## src/rtl/demux_pkg.sv

```systemverilog
// Shared definitions for the 4-channel stream demultiplexer and its per-channel FIFOs.
package demux_pkg;

  localparam int NUM_CH     = 4;
  localparam int FIFO_DEPTH = 2;
  localparam int CNT_W      = 16;

  typedef enum logic [1:0] {
    EMPTY = 2'd0,
    ONE   = 2'd1,
    FULL  = 2'd2
  } ch_state_t;

endpackage

```

## src/rtl/demux_fifo2.sv

```systemverilog
// Two-entry channel FIFO: slot 0 is the head presented to the consumer, slot 1 the tail.
module demux_fifo2
  import demux_pkg::*;
#(
  parameter int DATA_W = 32
) (
  input  logic              clk,
  input  logic              reset,
  input  logic              push,
  input  logic              pop,
  input  logic [DATA_W-1:0] push_data,
  output logic              full,
  output logic              empty,
  output logic [DATA_W-1:0] head_data
);

  ch_state_t         state;
  logic [DATA_W-1:0] mem [FIFO_DEPTH];

  // A push into a FULL channel only lands when the head leaves in the same cycle.
  always_ff @(posedge clk or posedge reset) begin
    if (reset) begin
      state  <= EMPTY;
      mem[0] <= '0;
      mem[1] <= '0;
    end else begin
      case (state)
        EMPTY: begin
          if (push) begin
            mem[0] <= push_data;
            state  <= ONE;
          end
        end
        ONE: begin
          if (push && pop) begin
            mem[0] <= push_data;
          end else if (push) begin
            mem[1] <= push_data;
            state  <= FULL;
          end else if (pop) begin
            state  <= EMPTY;
          end
        end
        FULL: begin
          if (pop) begin
            mem[0] <= mem[1];
            if (push) mem[1] <= push_data;
            else      state  <= ONE;
          end
        end
        default: state <= EMPTY;
      endcase
    end
  end

  assign full      = (state == FULL);
  assign empty     = (state == EMPTY);
  assign head_data = mem[0];

endmodule

```

## src/rtl/demux4_stream.sv

```systemverilog
// Routes one valid/ready input stream to four independently buffered output channels.
// Build option: define DEMUX4_STREAM_STATS_EN to add per-channel saturating pop counters (xfer_count).
module demux4_stream
  import demux_pkg::*;
#(
  parameter int DATA_W = 32
) (
  input  logic                    clk,
  input  logic                    reset,
  input  logic                    in_valid,
  output logic                    in_ready,
  input  logic [1:0]              in_select,
  input  logic [DATA_W-1:0]       in_data,
  output logic [NUM_CH-1:0]       out_valid,
  input  logic [NUM_CH-1:0]       out_ready,
  output logic [DATA_W-1:0]       out_data0,
  output logic [DATA_W-1:0]       out_data1,
  output logic [DATA_W-1:0]       out_data2,
  output logic [DATA_W-1:0]       out_data3
`ifdef DEMUX4_STREAM_STATS_EN
  ,
  output logic [NUM_CH*CNT_W-1:0] xfer_count
`endif
);

  logic [NUM_CH-1:0] full;
  logic [NUM_CH-1:0] empty;
  logic [NUM_CH-1:0] push;
  logic [NUM_CH-1:0] pop;
  logic [DATA_W-1:0] head [NUM_CH];

  // A full channel still accepts when its consumer drains the head this same cycle.
  assign in_ready = !full[in_select] || out_ready[in_select];

  for (genvar k = 0; k < NUM_CH; k++) begin : g_ch
    assign push[k] = in_valid && in_ready && (in_select == k[1:0]);
    assign pop[k]  = out_ready[k] && !empty[k];

    demux_fifo2 #(.DATA_W(DATA_W)) u_fifo (
      .clk       (clk),
      .reset     (reset),
      .push      (push[k]),
      .pop       (pop[k]),
      .push_data (in_data),
      .full      (full[k]),
      .empty     (empty[k]),
      .head_data (head[k])
    );
  end

  assign out_valid = ~empty;
  assign out_data0 = head[0];
  assign out_data1 = head[1];
  assign out_data2 = head[2];
  assign out_data3 = head[3];

`ifdef DEMUX4_STREAM_STATS_EN
  logic [NUM_CH*CNT_W-1:0] cnt_q;

  always_ff @(posedge clk or posedge reset) begin
    if (reset) begin
      cnt_q <= '0;
    end else begin
      for (int k = 0; k < NUM_CH; k++) begin
        if (pop[k] && (cnt_q[k*CNT_W +: CNT_W] != {CNT_W{1'b1}}))
          cnt_q[k*CNT_W +: CNT_W] <= cnt_q[k*CNT_W +: CNT_W] + 1'b1;
      end
    end
  end

  assign xfer_count = cnt_q;
`endif

endmodule

```

## config.mk

```make
export PLATFORM = ihp-sg13g2
export DESIGN_NAME = demux4_stream
export DESIGN_NICKNAME = d
export VERILOG_FILES = /design/src/rtl/demux_pkg.sv /design/src/rtl/demux_fifo2.sv /design/src/rtl/demux4_stream.sv
export SDC_FILE = /design/constraint.sdc
export NUM_CORES = 1
export LEC_CHECK = 0
export ABC_CLOCK_PERIOD_IN_PS = 5450
export BUFFER_PORTS_ARGS = -buffer_cell sg13g2_buf_2
export CELL_PAD_IN_SITES_DETAIL_PLACEMENT = 0
export CELL_PAD_IN_SITES_GLOBAL_PLACEMENT = 1
export CORE_MARGIN = 20
export CORE_UTILIZATION = 43
export CTS_CLUSTER_DIAMETER = 150
export DETAILED_ROUTE_END_ITERATION = 10
export GPL_TIMING_DRIVEN = 1
export PLACE_DENSITY_LB_ADDON = 0.05
export SKIP_LAST_GASP = 1
export SLEW_MARGIN = 20
export SYNTH_ARGS = -nofsm -noshare
export SYNTH_HDL_FRONTEND = slang
export SYNTH_SLANG_ARGS = --single-unit
```

## constraint.sdc

```tcl
create_clock -name clk -period 5.45 [get_ports clk]
set_clock_uncertainty 0.15 [all_clocks]
set_input_delay 0.2725 -clock clk [delete_from_list [all_inputs] [get_ports clk]]
set_output_delay 0.2725 -clock clk [all_outputs]
set_load 0.1 [all_outputs]
```

==> results of run 1 <==
-- worst min-delay path: cells and delay by family --
family	cells	cell delay, ns
buf+inv	1	0.09
simple gates	2	0.11
-- worst paths after layout --
path | startpoint | endpoint | slack (ns) | cells after the start
worst min-delay path | out_ready[2] | g_ch[2].u_fifo.state[0] | 0.07 | 3
max in group asynchronous | reset | g_ch[3].u_fifo.head_data[20] | 3.67 | 8
worst max register to register | g_ch[2].u_fifo.state[1] | g_ch[1].u_fifo.head_data[8] | 2.88 | 7
worst max-delay path | g_ch[2].u_fifo.state[1] | g_ch[1].u_fifo.head_data[8] | 2.88 | 7
worst min register to register | g_ch[2].u_fifo.head_data[9] | g_ch[2].u_fifo.head_data[9] | 0.13 | 2
min in group asynchronous | reset | g_ch[2].u_fifo.head_data[28] | 0.15 | 2
-- cell usage after synthesis (all sizes together) --
cell,n
dfrbpq,264
mux2,258
buf,222
nor2,104
inv,41
a21oi,39
nand2b,39
o21ai,38
nor3,35
nand2,13
nor2b,8
a21o,5
or2,4
a22oi,3
nand3,3
and2,2
mux4,2
nand4,2
nand3b,1
-- flip-flops by register name (all words and copies together) (netlist names) --
| name | flops |
|---|---|
| g_ch.u_fifo.mem | 128 |
| g_ch.u_fifo.state | 8 |
| g_ch.u_fifo.head_data | 128 |
-- placed cells by master, fill, tap and decap left out --
cell | Yosys | final
nor2b_1 | 6 | 6
o21ai_1 | 38 | 38
mux2_2 | 11 | 11
mux4_1 | 2 | 2
nand2b_2 | 1 | 1
nand2_1 | 13 | 13
nand3_1 | 3 | 3
nor2b_2 | 2 | 2
buf_8 | 7 | 9
a21oi_1 | 38 | 38
a21o_2 | 1 | 1
buf_2 | 15 | 174
nand2b_1 | 38 | 38
nor2_1 | 103 | 103
a21o_1 | 4 | 4
or2_1 | 3 | 3
and2_1 | 2 | 2
a21oi_2 | 1 | 1
a22oi_1 | 3 | 3
nor3_1 | 35 | 35
mux2_1 | 247 | 247
buf_16 | 7 | 40
dfrbpq_1 | 264 | 264
nand4_1 | 2 | 2
buf_1 | 185 | 98
or2_2 | 1 | 1
nor2_2 | 1 | 1
inv_1 | 41 | 41
nand3b_1 | 1 | 1
-- layer usage --
metal / up-vias / track usage, % / share of wire [%]
Metal1: 3878 / - / -
Metal2: 3382 / 17.59 / 49
Metal3: 11 / 14.12 / 50
Metal4: 0 / 0 / 0.43
Metal5: - / 0 / 0
-- logic make-up (layout without fill, tap and decap cells) --
family	count (synthesis)	after routing	synth area share [%]
flip-flops	264	264	57.38
buffers and inverters	263	362	10.21
multiplexers	260	260	21.19
AND/OR/NAND/NOR	211	211	7.663
AO/OA/AOI/OAI	85	85	3.557
-- power breakdown --
group | switching [mW] | internal, mW
Clock | 0.585 | 1.18
Combinational | 1.22 | 0.442
Sequential | 0.210 | 3.37
-- layout make-up --
| type | count | area [um^2] | area share [%] |
|---|---|---|---|
| timing repair buffer | 272 | 2290 | 9.241 |
| multi-input combinational | 556 | 7307 | 29.49 |
| sequential | 264 | 12930 | 52.19 |
| clock buffer | 49 | 2027 | 8.179 |
| inverter | 41 | 223.2 | 0.9006 |
-- metrics by stage --
| stage | std cells | hold WS, ns |
|---|---|---|
| 2_1_floorplan | 1083 | 0.1131 |
| 3_3_place_gp | 1133 | 0.1254 |
| 3_5_place_dp | 1133 | 0.1286 |
| 4_1_cts | 1182 | 0.04370 |
| 5_1_grt | 1182 | 0.04171 |
| 6_report | 1182 | 0.07240 |
==> impl_results.md, run 1 <==
- Final Total Pwr: between 7 and 8 mW
- WL Metal4: about 190 um
- Synth area leaders: dfrbpq_1 (57%), mux2_1 (20%), buf_1 (6.0%), nor2_1 (3.3%), a21oi_1 (1.5%)
- Fill count: between 2000 and 3000
- Clock Pin Slew Worst Setup and Hold Paths: 0.03 ns
- Max-fanout violation count: 0
- Max_cap viols: 0
- Metal2 wire length: 21500 um
- CP required: 5.49 ns
- Worst Hold Class: primary input to flop
- Root buffer cell: buf_8
- N_diodes: 0
- Crit-path cells: nor2b_1 > mux4_1 > a21oi_2 > o21ai_1 > buf_1 > buf_1 > mux2_1
- Worst-Margin Slew: 0.7161 ns
- TAP cells: 0
- Worst path max stage delay: 0.55 ns
- Vias: 7271
- H-tree levels: 3
- Global route overflow: 0
- Initial drt markers: between 200 and 250
- Netlist cell types: 30
- Fmax: approximately 0.39 GHz
- RePlAce Congestion: 0.5196
- Post-route setup slack: 2.884 ns
- Dpl ws: 2.822 ns
- CTS resizes: 0
- Initial antenna violation count: 0
- Syn. warnings: 1
- WS Path Type: flop to flop
- CP most frequent cell: buf_1
- Die width: ~270 um
- Routed Antenna Nets: 0
- DR WL/cell: 36.84 um
- Mapped cell area: 0.02254 mm^2
- Peak supply drop: between 0.002 and 0.0025 V
- Yosys top cell area share: 57.38%
- Starting density of the core: 44.24%
- I/O pins: 174
- Startpoint class of the critical path: flop
- Share of layout cells above drive strength 1: between 20% and 30%
- Seq/Total Area, Yosys: 57.38%
- Post-place instance area: 0.02275 mm^2
- Total Nets Final: 1218
- DR vias/cell: 6.151
- Clk Latency, worst-skew pair: around 0.3 ns
- Initial DRT Pass Iterations: 4
- Hold buffers post-CTS: 0
- CTS max path bufs: 3
- PortBufs: about 170
- Area leader, netlist: dfrbpq_1
- Pin count of the biggest net entering global routing: 9
- Core Area: 0.05096 mm^2
- Lkg Pwr: 1813 nW
- Worst path buffer plus inverter count: 2
- Worst Setup End Kind: flop
- Mean post-synth cell area: 20.81 um^2
- Final core occ: 48.63%
- Worst EP arrival: 2.60 ns
- DRC viols: 0
- First-pass GRT wire length: 64900 um
- GRT Util Overall: slightly below 8%
- Die Area: approximately 0.072 mm^2
- Pwr dens: 282.8 mW/mm^2
- Largest fanout on the critical path: 8
- Outcome: finished clean
- Syn Nets: 1124
- RSZ-0062 raised after global routing: false
- Final WL: 43540 um
- Cts bufs inserted: 42
- Vias in the first global route: 8317
- # Post-CTS Setup Buffers: 0
- Final slew viol count: 0
- Critical path's slowest cell: o21ai_1
- Clock Sinks: 264
- Mapped Cells: 1083
- Final Hold Fails: 0
- Family with the most delay on the worst path: compound AO/OA/AOI/OAI gates
- Final setup fails: 0
- Period utilization: 47.08%
- Layout area overhead: 9.933%
- Synthesis-stage register bit count: 264
- Detail Route Metal3 WL: around 22000 um
- Min Clock Period, post-route: 2.566 ns
- CTS tree: done
- Die height: 269.0 um
- Row count: 59
- Final TNS setup: 0 ns
- Dpl hpwl: approximately 33000 um
- Worst relative slew slack: 71.44%
- Post-route design area: 0.02478 mm^2
(Power assumes the default switching activity.)
==> run 2, diff against run 1 <==
ABC_CLOCK_PERIOD_IN_PS = 2300   (was 5450)
clock period = 2.3 ns   (was 5.45 ns; I/O delays follow)
==> run 2 against run 1 <==
  * Die area unchanged
  * Critical path type unchanged
  * Global-route usage is 0.098 points higher
  * Register-to-register slack worse by 2.5 ns
==> impl_results.md, run 2 (synthesized netlist as in run 1, its figures left out) <==
- Max-fanout violation count: 0 (unchanged)
- Worst path max stage delay: 0.29 ns (was 0.55 ns)
- Final Total Pwr: 16.66 mW (was 7.007 mW)
- Final Hold Fails: 0 (unchanged)
- Row count: 59 (unchanged)
- Outcome: finished clean (unchanged)
- H-tree levels: 3 (unchanged)
- Pin count of the biggest net entering global routing: 9 (unchanged)
- CP most frequent cell: buf_1 (unchanged)
- Critical path endpoint: g_ch[1].u_fifo.head_data[2] (was g_ch[1].u_fifo.head_data[8])
- Pwr dens: 650.5 mW/mm^2 (was 282.8 mW/mm^2)
- CP required: 2.33 ns (was 5.49 ns)
- Period utilization: 83.84% (was 47.08%)
- Largest fanout on the critical path: 8 (unchanged)
- Total Nets Final: 1276 (was 1218)
- Final setup fails: 0 (unchanged)
- I/O pins: 174 (unchanged)
- Post-route design area: 0.02562 mm^2 (was 0.02478 mm^2)
- Worst Hold Class: primary input to flop (unchanged)
- Die height: 269.0 um (unchanged)
- Final Non-Filler Cells: 1240 (was 1182)
- Worst-Margin Slew: 0.3880 ns (was 0.7161 ns)
- Initial drt markers: 233 (was 225)
- TAP cells: 0 (unchanged)
- RePlAce Congestion: 0.5119 (was 0.5196)
- Placed cells: 1153 (was 1133)
- DR vias/cell: 6.068 (was 6.151)
- Crit-path cells: nor2b_1 > mux4_1 > a21oi_2 > o21ai_1 > buf_1 > buf_1 > mux2_1 (unchanged)
- First-pass GRT wire length: 65480 um (was 64900 um)
- Worst relative slew slack: 84.53% (was 71.44%)
- Hold buffers post-CTS: 38 (was 0)
- CTS tree: done (unchanged)
- Root buffer cell: buf_8 (unchanged)
- DRC viols: 0 (unchanged)
- Reg2reg end: g_ch[1].u_fifo.head_data[2] (was g_ch[1].u_fifo.head_data[8])
- Max_cap viols: 0 (unchanged)
- Critical path's slowest cell: mux4_1 (was o21ai_1)
- Vias in the first global route: 8388 (was 8317)
- Final slew viol count: 0 (unchanged)
- R2r worst-path depth: 7 (unchanged)
- Clock Sinks: 264 (unchanged)
- Critical R2R Launch: g_ch[2].u_fifo.state[1] (unchanged)
- Layout area overhead: 13.64% (was 9.933%)
- Fmax: 0.5186 GHz (was 0.3897 GHz)
- Die width: 269.0 um (unchanged)
- Commonest non-fill, non-tap cell in the layout: dfrbpq_1 (unchanged)
- Peak supply drop: 0.009623 V (was 0.002487 V)
- CTS resizes: 0 (unchanged)
- Core Area: 0.05096 mm^2 (unchanged)
- Lkg Pwr: 1784 nW (was 1813 nW)
- WS Path Type: flop to flop (unchanged)
- Most frequent cells in the layout: dfrbpq_1 (264), mux2_1 (247), buf_2 (185), nor2_1 (103), buf_1 (102) (was dfrbpq_1 (264), mux2_1 (247), buf_2 (174), nor2_1 (103), buf_1 (98))
- DR WL/cell: 35.76 um (was 36.84 um)
- Post-place instance area: 0.02297 mm^2 (was 0.02275 mm^2)
- Dpl hpwl: 32990 um (was 32740 um)
- Global route overflow: 0 (unchanged)
- Starting density of the core: 44.24% (unchanged)
- Clk Latency, worst-skew pair: 0.31 ns (was 0.30 ns)
- CTS max path bufs: 3 (unchanged)
- Cts bufs inserted: 42 (unchanged)
- Initial DRT Pass Iterations: 4 (unchanged)
- Share of layout cells above drive strength 1: 20.81% (was 20.39%)
- Vias: 7524 (was 7271)
- R2R Setup Slk: 0.37 ns (was 2.88 ns)
- GRT Util Overall: 7.951% (was 7.853%)
- Worst Setup SP: g_ch[2].u_fifo.state[1] (unchanged)
- Startpoint class of the critical path: flop (unchanged)
- Routed Antenna Nets: 0 (unchanged)
- Final WL: 44350 um (was 43540 um)
- PortBufs: 173 (unchanged)
- # Post-CTS Setup Buffers: 0 (unchanged)
- N_diodes: 0 (unchanged)
- Worst EP arrival: 1.96 ns (was 2.60 ns)
- Initial antenna violation count: 0 (unchanged)
- Clock Pin Slew Worst Setup and Hold Paths: 0.03 ns (about the same)
- Final TNS setup: 0 ns (unchanged)
- Worst Setup End Kind: flop (unchanged)
- RSZ-0062 raised after global routing: false (unchanged)
- Die Area: 0.07233 mm^2 (unchanged)
- Min Clock Period, post-route: 1.928 ns (was 2.566 ns)
run 2: cell count changes in the layout (fill, tap and decap cells not counted), sizes merged:
cell / change
dlygate4sd3: +38
buf: +20
run 2: metal layers:
metal	up-vias	wire [um]	track usage, %	share of wire (%)
Metal1	3996	-	-	-
Metal2	3500	22310	17.96	50
Metal3	28	21830	14.18	49
Metal4	0	204	0	0.46
Metal5	-	0	0	0
run 2: how the worst min path moves through the flow:
stage | start | endpoint | cells past startpoint
after floorplan | g_ch[2].u_fifo.head_data[0] | g_ch[2].u_fifo.head_data[0] | 2
after global placement | g_ch[2].u_fifo.head_data[22] | g_ch[2].u_fifo.head_data[22] | 2
after detailed placement | g_ch[2].u_fifo.head_data[21] | g_ch[2].u_fifo.head_data[21] | 2
after CTS | in_valid | g_ch[2].u_fifo.state[0] | 4
after global routing | in_valid | g_ch[3].u_fifo.state[1] | 4
final | in_valid | g_ch[3].u_fifo.state[1] | 4
run 2: report_power, final:
part	internal, mW	switching (mW)	total (mW)
sequential	7.98	0.495	8.47
clock	2.80	1.40	4.20
combinational	1.09	2.90	3.99
run 2: metrics by stage:
stage                     worst slack [ns]  hold slack (ns)  util [%]
after floorplan                     0.6692           0.1131         -
after global placement              0.4371           0.1264     45.08
after detailed placement            0.3906           0.1282     45.08
after CTS                           0.3693          0.01305     50.27
after global routing                0.1989          0.01857     50.27
final                               0.3718          0.04126     50.27
run 2: area by class of cell:
type	instances	area, um^2
fillers	2761	25340
flip-flops and latches	264	12930
multi-input cells	556	7307
repair buffers	330	3121
clock buffers	49	2027
inverters	41	228.6
run 2: critical path, delay by kind of cell (launching register included):
family | cells | cell delay (ns)
mux | 2 | 0.50
compound gates | 2 | 0.23
simple gates | 1 | 0.26
buf+inv | 2 | 0.43
flops | 1 | 0.22
